<file path="config.mk">
export PLATFORM = ihp-sg13g2
export DESIGN_NAME = reg_writeback_unit
export DESIGN_NICKNAME = d
export VERILOG_FILES = /design/src/rtl/reg_writeback_unit.sv
export SDC_FILE = /design/constraint.sdc
export NUM_CORES = 1
export LEC_CHECK = 0
export BUFFER_PORTS_ARGS = -buffer_cell sg13g2_buf_2
export CORE_MARGIN = 18
export CORE_UTILIZATION = 57
export CTS_CLUSTER_DIAMETER = 50
export DETAILED_ROUTE_END_ITERATION = 10
export PLACE_DENSITY_LB_ADDON = 0.15
export SLEW_MARGIN = 30
export SYNTH_ARGS = -nofsm -noshare
export SYNTH_HDL_FRONTEND = slang
export SYNTH_SLANG_ARGS = --single-unit
export TNS_END_PERCENT = 50
</file>
<file path="constraint.sdc">
create_clock -name clk -period 1.3 [get_ports clk]
set_input_delay 0 -clock clk [delete_from_list [all_inputs] [get_ports clk]]
set_output_delay 0 -clock clk [all_outputs]
set_load 0.02 [all_outputs]
</file>
<file path="src/rtl/reg_writeback_unit.sv">
// Write-side front end of the 16x32 register bank: merges ALU results and
// buffered load returns onto the single write port and tracks pending writes.
module reg_writeback_unit #(
  parameter int DATA_W       = 32,
  parameter int IDX_W        = 4,
  parameter int LQ_DEPTH     = 2,
  parameter int STARVE_LIMIT = 3
) (
  input  logic                   clk,
  input  logic                   rst_async,
  input  logic                   reserve_en,
  input  logic [IDX_W-1:0]       reserve_index,
  input  logic                   alu_valid,
  input  logic [IDX_W-1:0]       alu_index,
  input  logic [DATA_W-1:0]      alu_data,
  output logic                   alu_ready,
  input  logic                   ld_valid,
  input  logic [IDX_W-1:0]       ld_index,
  input  logic [DATA_W-1:0]      ld_data,
  output logic                   ld_ready,
  output logic                   write_en,
  output logic [IDX_W-1:0]       write_index,
  output logic [DATA_W-1:0]      write,
  output logic [(2**IDX_W)-1:0]  busy
);

  localparam int NUM_REGS = 2 ** IDX_W;
  localparam int PTR_W    = (LQ_DEPTH > 1) ? $clog2(LQ_DEPTH) : 1;
  localparam int CNT_W    = $clog2(LQ_DEPTH + 1);
  localparam int STV_W    = $clog2(STARVE_LIMIT + 1);
  localparam logic [CNT_W-1:0] LQ_FULL = CNT_W'(LQ_DEPTH);
  localparam logic [STV_W-1:0] STV_MAX = STV_W'(STARVE_LIMIT);

  logic [IDX_W-1:0]  r_lq_idx  [LQ_DEPTH];
  logic [DATA_W-1:0] r_lq_data [LQ_DEPTH];
  logic [PTR_W-1:0]  r_rd_ptr;
  logic [PTR_W-1:0]  r_wr_ptr;
  logic [CNT_W-1:0]  r_count;
  logic [STV_W-1:0]  r_starve;
  logic              r_write_en;
  logic [IDX_W-1:0]  r_write_index;
  logic [DATA_W-1:0] r_write;
  logic [NUM_REGS-1:0] r_busy;

  logic              w_empty;
  logic              w_starve_max;
  logic              w_alu_ready;
  logic              w_push;
  logic              w_pop;
  logic              w_win_valid;
  logic [IDX_W-1:0]  w_win_idx;
  logic [DATA_W-1:0] w_win_data;

  assign w_empty      = (r_count == '0);
  assign w_starve_max = (r_starve == STV_MAX);

  // Readies are forced low during reset so no handshake can complete then.
  assign ld_ready  = (r_count != LQ_FULL) && !rst_async;
  assign alu_ready = w_alu_ready && !rst_async;
  assign w_push    = ld_valid && ld_ready;

  always_comb begin
    w_alu_ready = 1'b0;
    w_pop       = 1'b0;
    w_win_valid = 1'b0;
    w_win_idx   = '0;
    w_win_data  = '0;
    if (!w_empty && !(alu_valid && w_starve_max)) begin
      w_pop       = 1'b1;
      w_win_valid = 1'b1;
      w_win_idx   = r_lq_idx[r_rd_ptr];
      w_win_data  = r_lq_data[r_rd_ptr];
    end else begin
      w_alu_ready = 1'b1;
      if (alu_valid) begin
        w_win_valid = 1'b1;
        w_win_idx   = alu_index;
        w_win_data  = alu_data;
      end
    end
  end

  always_ff @(posedge clk) begin
    if (w_push) begin
      r_lq_idx[r_wr_ptr]  <= ld_index;
      r_lq_data[r_wr_ptr] <= ld_data;
    end
  end

  always_ff @(posedge clk or posedge rst_async) begin
    if (rst_async) begin
      r_rd_ptr <= '0;
      r_wr_ptr <= '0;
      r_count  <= '0;
      r_starve <= '0;
    end else begin
      if (w_push) r_wr_ptr <= r_wr_ptr + 1'b1;
      if (w_pop)  r_rd_ptr <= r_rd_ptr + 1'b1;
      if (w_push && !w_pop)      r_count <= r_count + 1'b1;
      else if (!w_push && w_pop) r_count <= r_count - 1'b1;
      // Only a load win over a waiting ALU result counts as starvation.
      if (w_pop && alu_valid)
        r_starve <= w_starve_max ? r_starve : r_starve + 1'b1;
      else
        r_starve <= '0;
    end
  end

  // Register 0 is hardwired to zero, so a win for index 0 launches nothing.
  always_ff @(posedge clk or posedge rst_async) begin
    if (rst_async) begin
      r_write_en    <= 1'b0;
      r_write_index <= '0;
      r_write       <= '0;
    end else begin
      r_write_en <= w_win_valid && (w_win_idx != '0);
      if (w_win_valid && (w_win_idx != '0)) begin
        r_write_index <= w_win_idx;
        r_write       <= w_win_data;
      end
    end
  end

  // A reservation in the same cycle as the clearing write keeps the bit set.
  always_ff @(posedge clk or posedge rst_async) begin
    if (rst_async) begin
      r_busy <= '0;
    end else begin
      r_busy[0] <= 1'b0;
      for (int i = 1; i < NUM_REGS; i++) begin
        if (reserve_en && (reserve_index == IDX_W'(i)))
          r_busy[i] <= 1'b1;
        else if (w_win_valid && (w_win_idx == IDX_W'(i)))
          r_busy[i] <= 1'b0;
      end
    end
  end

  assign write_en    = r_write_en;
  assign write_index = r_write_index;
  assign write       = r_write;
  assign busy        = r_busy;

endmodule

</file>
==> metrics, run 1 <==
max-fanout violation count 1; DRC viols 0; failing checks fanout limit; Finished Core Util 79.2%; Clock Latency Late Sink 370 ps; worst IR drop on VDD 14.7 mV; drt total wl 30,100 µm; gr ovfl total 0; die footprint 34,100 µm²; path type of the worst min-delay path in2reg; sequential share of the synthesized area 50.5%; RSZ-0062 raised after global routing true; Initial DRC Count 533; core area 21,900 µm²; top post-synthesis cells by area dfrbpq_1 (51%), mux2_1 (15%), nand4_1 (6.0%); CTS root buf buf_8; number of global-route vias before repair 6,688; drt wl/cell 28.9 µm; first-pass GRT wire length 46,600 µm; Sw Ratio 28.4%; Hold Crit Depth 4; sequential power share 42.7%; initial antenna violation count 0; top cell type's share of synthesized area 50.5%; largest net degree at the start of global routing 17; critical path class reg2reg; synthesized area 12,600 µm²; Slew Viols, Final 0; post-route ant nets 0; n_diodes 0; pwr dens 1230 nW/µm²; Tap Cells 0; Clock power frac 24.2%; syn_area_per_cell 19.1 µm²; status complete, but fails checks; Worst Reg-to-Reg Cells 6; r2r endpoint write[19]; Syn Inst Count 661; most common flop cell mapped by yosys dfrbpq_1; fin nets 1,123; share of layout cells above drive strength 1 22.0%; TritonCTS Buffers 49; Fmax achieved 0.813 GHz; commonest cells after routing, fill and taps aside buf_2 (161), dfrbpq_1 (130), mux2_1 (104); CTS tree built; IO Count 136; Die X-Extent 185 µm; post-synth cell types 30; fill count 822; dpl hpwl 21,200 µm; clk sinks 130; slew at the pin closest to its max-slew limit 308 ps; max-cap check violation count 0; Switching Power 6.05 mW; reg2reg start r_rd_ptr; Starting Density 57.7%; Tmin final 1230 ps; CP endpoint kind register; R2R Setup Slk 70 ps; Vias/cell 6.20; Worst Hold Endpoint write[21]; Hold Crit Start alu_data[21]; Place WS 4.65 ps; num rows 39; Die Ht 185 µm; Reg clk slew, reported paths 20 ps; synthesis-to-layout area growth 37.3%; CTS max path bufs 3; drt first pass iters 5; GP Congestion 0.540; Req. time, crit path 1540 ps; yosys warns 1; Final WS setup 69.8 ps; Slew Limit Headroom 87.7%; vias 6,463; synthesized flop and latch total 130; Final Hold Fails 0; critical path peak fanout 8; fin crit share 94.6%; crit start category register; total track usage 11.9%; Buffers on Ports 134; final setup vio count 0; H-tree depth 5; Critical Path AT 1470 ps; leakage power 450 nW; Combinational Power Share 33.1%; Yosys top cell by area dfrbpq_1; commonest non-fill, non-tap cell in the layout buf_2; total power 21.3 mW; Power Internal 15.2 mW; Final Skew 4.23 ps
flip-flops by register name, summed over array words and instances (netlist names):
name,flops
r_starve,2
write_en,1
write_index,4
r_count,2
r_lq_data,64
write,32
busy,15
r_rd_ptr,1
r_wr_ptr,1
r_lq_idx,8
cells in the mapped netlist, types with 6 or more instances:
cell type	n
dfrbpq_1	130
mux2_1	104
nand2_1	82
nand4_1	69
o21ai_1	67
and3_1	36
buf_2	29
buf_4	15
nor2b_1	15
nand3_1	14
nor2_1	14
nor3_1	12
a22oi_1	10
a21o_1	9
buf_1	9
a21oi_1	7
buf_8	6
inv_1	6
nand3b_1	6
worst max-delay path, cell delays in order, from the launching register on:
cell	delay, ps
dfrbpq_1	230
nor3_1	200
a21o_2	200
buf_8	120
buf_8	90
nand4_1	170
nand4_1	100
worst max-delay path by stage:
stage	start	end	slack, ps	cells past startpoint
after floorplan	r_count[0]	r_lq_data[0][10]	190	7
after global placement	r_rd_ptr	write[22]	40	6
after detailed placement	r_rd_ptr	write[8]	5	7
after CTS	r_rd_ptr	write[20]	5	6
after global routing	r_rd_ptr	write[3]	-20	6
final	r_rd_ptr	write[19]	70	6
timing repair:
item / 4_1_cts / 5_1_grt
hold buffers: 84 / 0
pin swaps: 0 / 4
hold endpoints to repair: 129 / 0
endpoints found under the setup margin: 2 / 38
setup buffers: 0 / 1
gates resized for setup: 1 / 15
logic make-up (layout without fill, tap and decap cells):
| family | count (synthesis) | after routing | share of synthesized area [%] |
|---|---|---|---|
| simple gates | 255 | 255 | 19.3 |
| flops | 130 | 130 | 50.5 |
| mux | 104 | 104 | 15.0 |
| compound gates | 96 | 96 | 7.44 |
| buf+inv | 70 | 380 | 7.24 |
| xor+xnor | 4 | 4 | 0.461 |
| other cells | 2 | 73 | 0.115 |
routing by layer:
metal   wire length [µm]  share of wire [%]  track usage, %
Metal4              1640                5.5           0.951
Metal2             15700                 52            30.7
Metal5                38               0.13               0
Metal3             12700                 42            17.5
power by group through the flow:
stage	sequential [mW]	combinational (mW)	clock [mW]
3_3_place_gp	9.03	6.45	0
2_1_floorplan	9.28	4.33	0
4_1_cts	9.08	6.86	5.17
6_report	9.10	7.05	5.15
5_1_grt	9.26	7.64	5.40
3_5_place_dp	9.11	6.64	0
through the flow:
step / hold WS [ps] / setup TNS, ps / cell area [µm²] / std cells
floorplan: 58.5 / 0 / 13100 / 732
global placement: 185 / 0 / 14400 / 906
detailed placement: 193 / 0 / 14400 / 906
CTS: 170 / 0 / 17300 / 1041
global route: 175 / -43.0 / 17300 / 1042
finish: 192 / 0 / 17300 / 1042
cell type report:
class	instances	area, µm²	area share, %
Sequential cell	130	6370	36.8
Inverter	7	43.5	0.252
Timing Repair Buffer	322	3530	20.4
Multi-Input combinational cell	459	5330	30.8
Tie cell	73	530	3.06
Clock inverter	2	10.9	0.0629
Clock buffer	49	1500	8.69
No activity file was read; power rests on OpenSTA's default activity.
==> run 2: changes to the inputs <==
--- a/config.mk
+++ b/config.mk
@@ -6,11 +6,12 @@
 export NUM_CORES = 1
 export LEC_CHECK = 0
 export BUFFER_PORTS_ARGS = -buffer_cell sg13g2_buf_2
+export CORE_ASPECT_RATIO = 0.75
 export CORE_MARGIN = 18
 export CORE_UTILIZATION = 57
 export CTS_CLUSTER_DIAMETER = 50
 export DETAILED_ROUTE_END_ITERATION = 10
-export PLACE_DENSITY_LB_ADDON = 0.15
+export PLACE_DENSITY = 0.85
 export SLEW_MARGIN = 30
 export SYNTH_ARGS = -nofsm -noshare
 export SYNTH_HDL_FRONTEND = slang
==> run 2 against run 1 <==
  * Combinational power is 2% higher
  * Final cell count fell by 0.38%
  * Largest power group unchanged
  * Routed wire length is 14% higher
  * Via count grew 9.1%
  * Worst setup slack got worse by 97 ps
  * Worst hold slack worse by 130 ps
  * Design area is 0.29% lower
  * Die area rose by 0.33%
  * Global-route usage is 1.1 points higher
  * Count of clock-buffer cells in the layout stayed put
  * The run ends with fanout limit, setup timing unresolved
  * Utilization is 1.6 points higher
==> metrics, run 2 (synthesized netlist as in run 1, its figures left out) <==
status complete, but fails checks; failing checks fanout limit, setup timing; Tmin final 1330 ps; final setup vio count 2; Initial DRC Count 640; Power Internal 15.2 mW; core area 21,400 µm²; Vias/cell 6.79; Switching Power 6.40 mW; Combinational Power Share 33.2%; Tap Cells 0; largest net degree at the start of global routing 17; setup tns final -35.4 ps; total track usage 13.0%; Place WS 39.0 ps; clk sinks 130; RSZ-0062 raised after global routing true; H-tree depth 5; CTS root buf buf_8; Sw Ratio 29.7%; Hold Crit Depth 4; leakage power 445 nW; Final Skew 7.62 ps; n_diodes 0; Reg clk slew, reported paths 30 ps; WL Metal3 13,900 µm; Biggest register r_lq_data; share of layout cells above drive strength 1 22.8%; die footprint 34,200 µm²; Die Ht 165 µm; initial antenna violation count 0; commonest cells after routing, fill and taps aside buf_2 (163), dfrbpq_1 (126), mux2_1 (104); path type of the worst min-delay path in2reg; R2R Setup Slk -30 ps; DRC viols 0; max-fanout violation count 1; max reg flops 64; GP Congestion 0.509; Metal4 WL 3570 µm; Critical Path AT 1560 ps; r2r endpoint busy[7]; Final WS setup -27.1 ps; Slew Viols, Final 0; Slew Limit Headroom 87.7%; Fmax achieved 0.754 GHz; pwr dens 1250 nW/µm²; Metal2 Wirelength 16,600 µm; Clock Latency Late Sink 360 ps; fin nets 1,119; slew at the pin closest to its max-slew limit 309 ps; first-pass GRT wire length 50,500 µm; gr ovfl total 0; drt wl/cell 32.9 µm; critical path peak fanout 8; post-route ant nets 0; number of global-route vias before repair 6,886; Buffers on Ports 134; reg2reg start r_rd_ptr; CTS max path bufs 3; fill count 681; drt first pass iters 5; IO Count 136; Hold Crit Start alu_valid; max-cap check violation count 0; total power 21.6 mW; CTS tree built; Die X-Extent 208 µm; commonest non-fill, non-tap cell in the layout buf_2; drt total wl 34,200 µm; Final Hold Fails 0; sequential power share 42.8%; Worst Reg-to-Reg Cells 6; synthesis-to-layout area growth 36.9%; Clock power frac 24.0%; num rows 33; TritonCTS Buffers 49; Worst Hold Endpoint busy[8]; fin crit share 102%; crit start category register; dpl hpwl 22,000 µm; vias 7,051; Req. time, crit path 1540 ps; CP endpoint kind register; Starting Density 59.0%; worst IR drop on VDD 17.5 mV; critical path class reg2reg
==> run 2: cell types whose count changed in the layout (fill, tap and decap cells not counted), moves of 2 or more <==
cell / previous run / this run
buf_8: 39 / 37
dlygate4sd3_1: 84 / 82
dfrbpq_1: 130 / 126
buf_2: 161 / 163
buf_1: 66 / 62
dfrbpq_2: 0 / 4
buf_4: 5 / 7
==> run 2: power by group through the flow <==
stage	sequential, mW	clock (mW)	combinational [mW]
floorplan	9.28	0	4.33
global placement	9.07	0	6.21
detailed placement	9.16	0	6.46
CTS	9.14	5.13	6.70
global route	9.37	5.38	7.66
finish	9.22	5.18	7.16
==> run 2: metrics by stage <==
step / hold slack [ps] / area, µm² / util (%) / cells
2_1_floorplan: 58.5 / 13100 / - / 732
5_1_grt: 37.6 / 17300 / 80.7 / 1038
3_3_place_gp: 190 / 14300 / 66.8 / 898
6_report: 57.2 / 17300 / 80.7 / 1038
4_1_cts: 3.63 / 17100 / 80.2 / 1031
3_5_place_dp: 195 / 14300 / 66.8 / 898
==> run 2: repair_timing <==
action | CTS | global route
hold endpoints to repair | 128 | 0
cloned | 0 | 0
setup buffers | 0 | 7
hold buffers | 82 | 0
endpoints found under the setup margin | 1 | 50
resized for setup | 1 | 25
pin swaps | 0 | 5
==> run 2: worst max-delay path by stage <==
| stage | slack [ps] | start | end |
|---|---|---|---|
| after global placement | 70 | r_starve[0] | write[22] |
| after CTS | 20 | r_starve[0] | alu_ready |
| after detailed placement | 40 | r_starve[0] | write[23] |
| after floorplan | 190 | r_count[0] | r_lq_data[0][10] |
| after global routing | -30 | r_rd_ptr | busy[7] |
| final | -30 | r_rd_ptr | busy[7] |
==> run 2: cell type report <==
cell class / count / area (µm²) / share of cell area, %
timing repair buffer: 318 / 3460 / 20.1
inverter: 7 / 43.5 / 0.252
tie: 73 / 530 / 3.07
multi-input combinational: 459 / 5330 / 30.9
sequential: 130 / 6380 / 36.9
clock inverter: 2 / 10.9 / 0.0631
clock buffer: 49 / 1500 / 8.72
==> run 2: critical path, cell delays in order, from the launching register on <==
cell and delay [ps]:
dfrbpq_1 210, buf_4 130, buf_1 120, nand3_1 160, a221oi_1 310, nor2b_1 180
o21ai_1 90
==> run 2: per-layer routing <==
layer	global-route usage [%]	part of all wire [%]	vias to the layer above
Metal2	33.7	49	3296
Metal5	0	0.38	-
Metal4	1.62	10	18
Metal3	18.5	41	560
Metal1	-	-	3177
==> run 3: changes to the inputs <==
--- a/config.mk
+++ b/config.mk
@@ -5,13 +5,15 @@
 export SDC_FILE = /design/constraint.sdc
 export NUM_CORES = 1
 export LEC_CHECK = 0
+export ABC_AREA = 1
 export BUFFER_PORTS_ARGS = -buffer_cell sg13g2_buf_2
+export CAP_MARGIN = 30
 export CORE_ASPECT_RATIO = 0.75
 export CORE_MARGIN = 18
-export CORE_UTILIZATION = 57
+export CORE_UTILIZATION = 55
 export CTS_CLUSTER_DIAMETER = 50
 export DETAILED_ROUTE_END_ITERATION = 10
-export PLACE_DENSITY = 0.85
+export PLACE_DENSITY = 0.81
 export SLEW_MARGIN = 30
 export SYNTH_ARGS = -nofsm -noshare
 export SYNTH_HDL_FRONTEND = slang
==> run 3 against run 2 <==
  * The flow still finishes with violations (fanout limit, setup timing)
  * Global-route usage decreased by 1.8 points
  * Utilization increased by 4.3 points
  * Final cell count increased by 11%
  * First-iteration DRC count decreased by 33%
  * Worst hold slack improved by 140 ps
  * Maximum frequency decreased by 4.5%
  * Die area decreased by 5.1%
  * Via count decreased by 8.1%
  * Count of clock-buffer cells in the layout unchanged
  * Clock skew increased by 2.1 ps
  * Non-clock buffer count increased by 15
  * Critical path type unchanged
  * Highest routed layer is now Metal4
==> metrics, run 3 <==
status complete, but fails checks; failing checks fanout limit, setup timing; reg2reg start r_count[1]; core area 20,000 µm²; synthesized flop and latch total 130; CTS max path bufs 3; Slew Viols, Final 0; total track usage 11.2%; post-synthesis compound-gate area fraction 11.0%; Placement Cell Area 13,500 µm²; Starting Density 56.9%; commonest non-fill, non-tap cell in the layout nand2_1; top post-synthesis cells by area dfrbpq_1 (56%), nand2_1 (15%), o21ai_1 (11%); CTS tree built; Vias/cell 5.62; Slew Limit Headroom 86.4%; Yosys top cell by area dfrbpq_1; CP Depth 11; GP Congestion 0.533; critical path class reg2reg; Finished Core Util 85.1%; worst IR drop on VDD 24.2 mV; RSZ-0062 raised after global routing true; Max stage delay on crit path 210 ps; initial antenna violation count 0; final setup vio count 32; CTS root buf buf_8; Tap Cells 0; Buffers on Ports 134; total power 22.1 mW; die footprint 32,500 µm²; Critical Path AT 1630 ps; max-cap check violation count 0; drt wl/cell 25.3 µm; Fmax achieved 0.719 GHz; Worst path slowest cell dfrbpq_2; Clock Latency Late Sink 370 ps; Hold Crit Start ld_data[23]; IO Count 136; vias 6,480; mux share of post-synthesis cell area 0.159%; Worst Reg-to-Reg Cells 11; r2r endpoint busy[7]; max-fanout violation count 1; Final WS setup -89.9 ps; XOR/XNOR share of the synthesized area 0.509%; sequential share of the synthesized area 55.9%; syn_area_per_cell 15.3 µm²; CP Cell Sequence nor2_2 > inv_2 > nand2_2 > buf_1 > buf_8 > nand2_1 > nand2_1 > nor2_1 > nand2_1 > nand2_1 > nand2_1; leakage power 367 nW; CP endpoint kind register; clk sinks 130; Layout Cell Area excl Fill 17,000 µm²; yosys warns 1; fin nets 1,234; Tmin final 1390 ps; fin crit share 107%; Reg clk slew, reported paths 30 ps; gr ovfl total 0; Syn Inst Count 747; most common cell in the synthesized netlist nand2_1; post-synth cell types 25; drt total wl 29,200 µm; critical path peak fanout 7; dpl hpwl 18,600 µm; Final Hold Fails 0; worst setup path startpoint r_count[1]; Buffers & Inverters on Critical Path 3; R2R Setup Slk -90 ps; share of layout cells above drive strength 1 24.1%; crit start category register; largest family of logic cells by synthesized area simple AND/OR/NAND/NOR gates; DRC viols 0; Req. time, crit path 1540 ps; simple-gate share of the synthesized area 25.8%; path type of the worst min-delay path in2reg; synthesis-to-layout area growth 49.5%; num rows 32; synthesized area 11,400 µm²; most common flop cell mapped by yosys dfrbpq_1; pwr dens 1300 nW/µm²; Initial DRC Count 432; drt first pass iters 5; H-tree depth 5; Die X-Extent 202 µm; slew at the pin closest to its max-slew limit 341 ps; Die Ht 161 µm; CP Capture Point busy[7]; n_diodes 0; commonest cells after routing, fill and taps aside nand2_1 (214), buf_2 (157), o21ai_1 (137); Top Family by Delay on Critical Path simple AND/OR/NAND/NOR gates; TritonCTS Buffers 49; number of global-route vias before repair 6,340; post-route ant nets 0; max reg flops 64; fill count 669; top cell type's share of synthesized area 55.9%; largest net degree at the start of global routing 17; Biggest register r_lq_data; first-pass GRT wire length 42,400 µm; Final Skew 9.70 ps; cell mode on critical path nand2_1; leading cell types by count after synthesis nand2_1 (235), o21ai_1 (137), dfrbpq_1 (130)
-- run 3: report_power, final --
part,total [mW],internal [mW],switching (mW)
clock,5.12,3.64,1.47
sequential,8.83,8.12,0.714
combinational,8.19,3.76,4.42
-- run 3: cell type report --
type / count / area (µm²) / share of cell area (%)
tie cells: 73 / 530 / 3.11
flip-flops and latches: 130 / 6380 / 37.4
multi-input cells: 515 / 4360 / 25.6
clock inverters: 2 / 10.9 / 0.0639
repair buffers: 333 / 3970 / 23.3
inverters: 51 / 285 / 1.67
clock buffers: 49 / 1500 / 8.83
-- run 3: through the flow --
| stage | setup WS [ps] | setup TNS, ps | hold WS, ps | instances |
|---|---|---|---|---|
| finish | -89.9 | -604 | 200 | 1153 |
| global route | -172 | -3920 | 186 | 1153 |
| CTS | -11.0 | -28.3 | 185 | 1137 |
| detailed placement | -157 | -2980 | 195 | 999 |
| global placement | 66.0 | 0 | 193 | 997 |
| floorplan | 75.1 | 0 | 58.5 | 818 |
-- run 3: tightest hold or removal path, stage by stage --
cell,delay [ps]
dlygate4sd3_1,360
buf_2,70
inv_1,40
o21ai_1,60
-- run 3: worst min path at each step --
| stage | cells past startpoint | endpoint |
|---|---|---|
| global placement | 3 | r_lq_data[0][30] |
| CTS | 4 | r_lq_data[0][26] |
| detailed placement | 3 | r_lq_data[0][29] |
| floorplan | 1 | alu_ready |
| global route | 4 | r_lq_data[0][23] |
| finish | 4 | r_lq_data[0][23] |
-- run 3: routing by layer --
layer / GRT usage [%] / routed length, µm / vias to the layer above
Metal1: - / - / 3258
Metal4: 0.318 / 1600 / 0
Metal5: 0 / 0 / -
Metal3: 16.4 / 11800 / 277
Metal2: 29.7 / 15700 / 2945
-- run 3: what timing repair did --
| action | 4_1_cts | 5_1_grt |
|---|---|---|
| pin swaps | 1 | 13 |
| setup buffers | 2 | 16 |
| endpoints found under the hold margin | 129 | 0 |
| hold buffers | 85 | 0 |
| setup endpoints to repair | 31 | 62 |
| resized for setup | 13 | 68 |
-- run 3: cells by family after synthesis --
group	Yosys count
muxes	1
DFF	130
xor gates and xnor gates	4
AOI/OAI and AO/OA	138
other	2
buffers and inverters	100
and+or+nand+nor	372
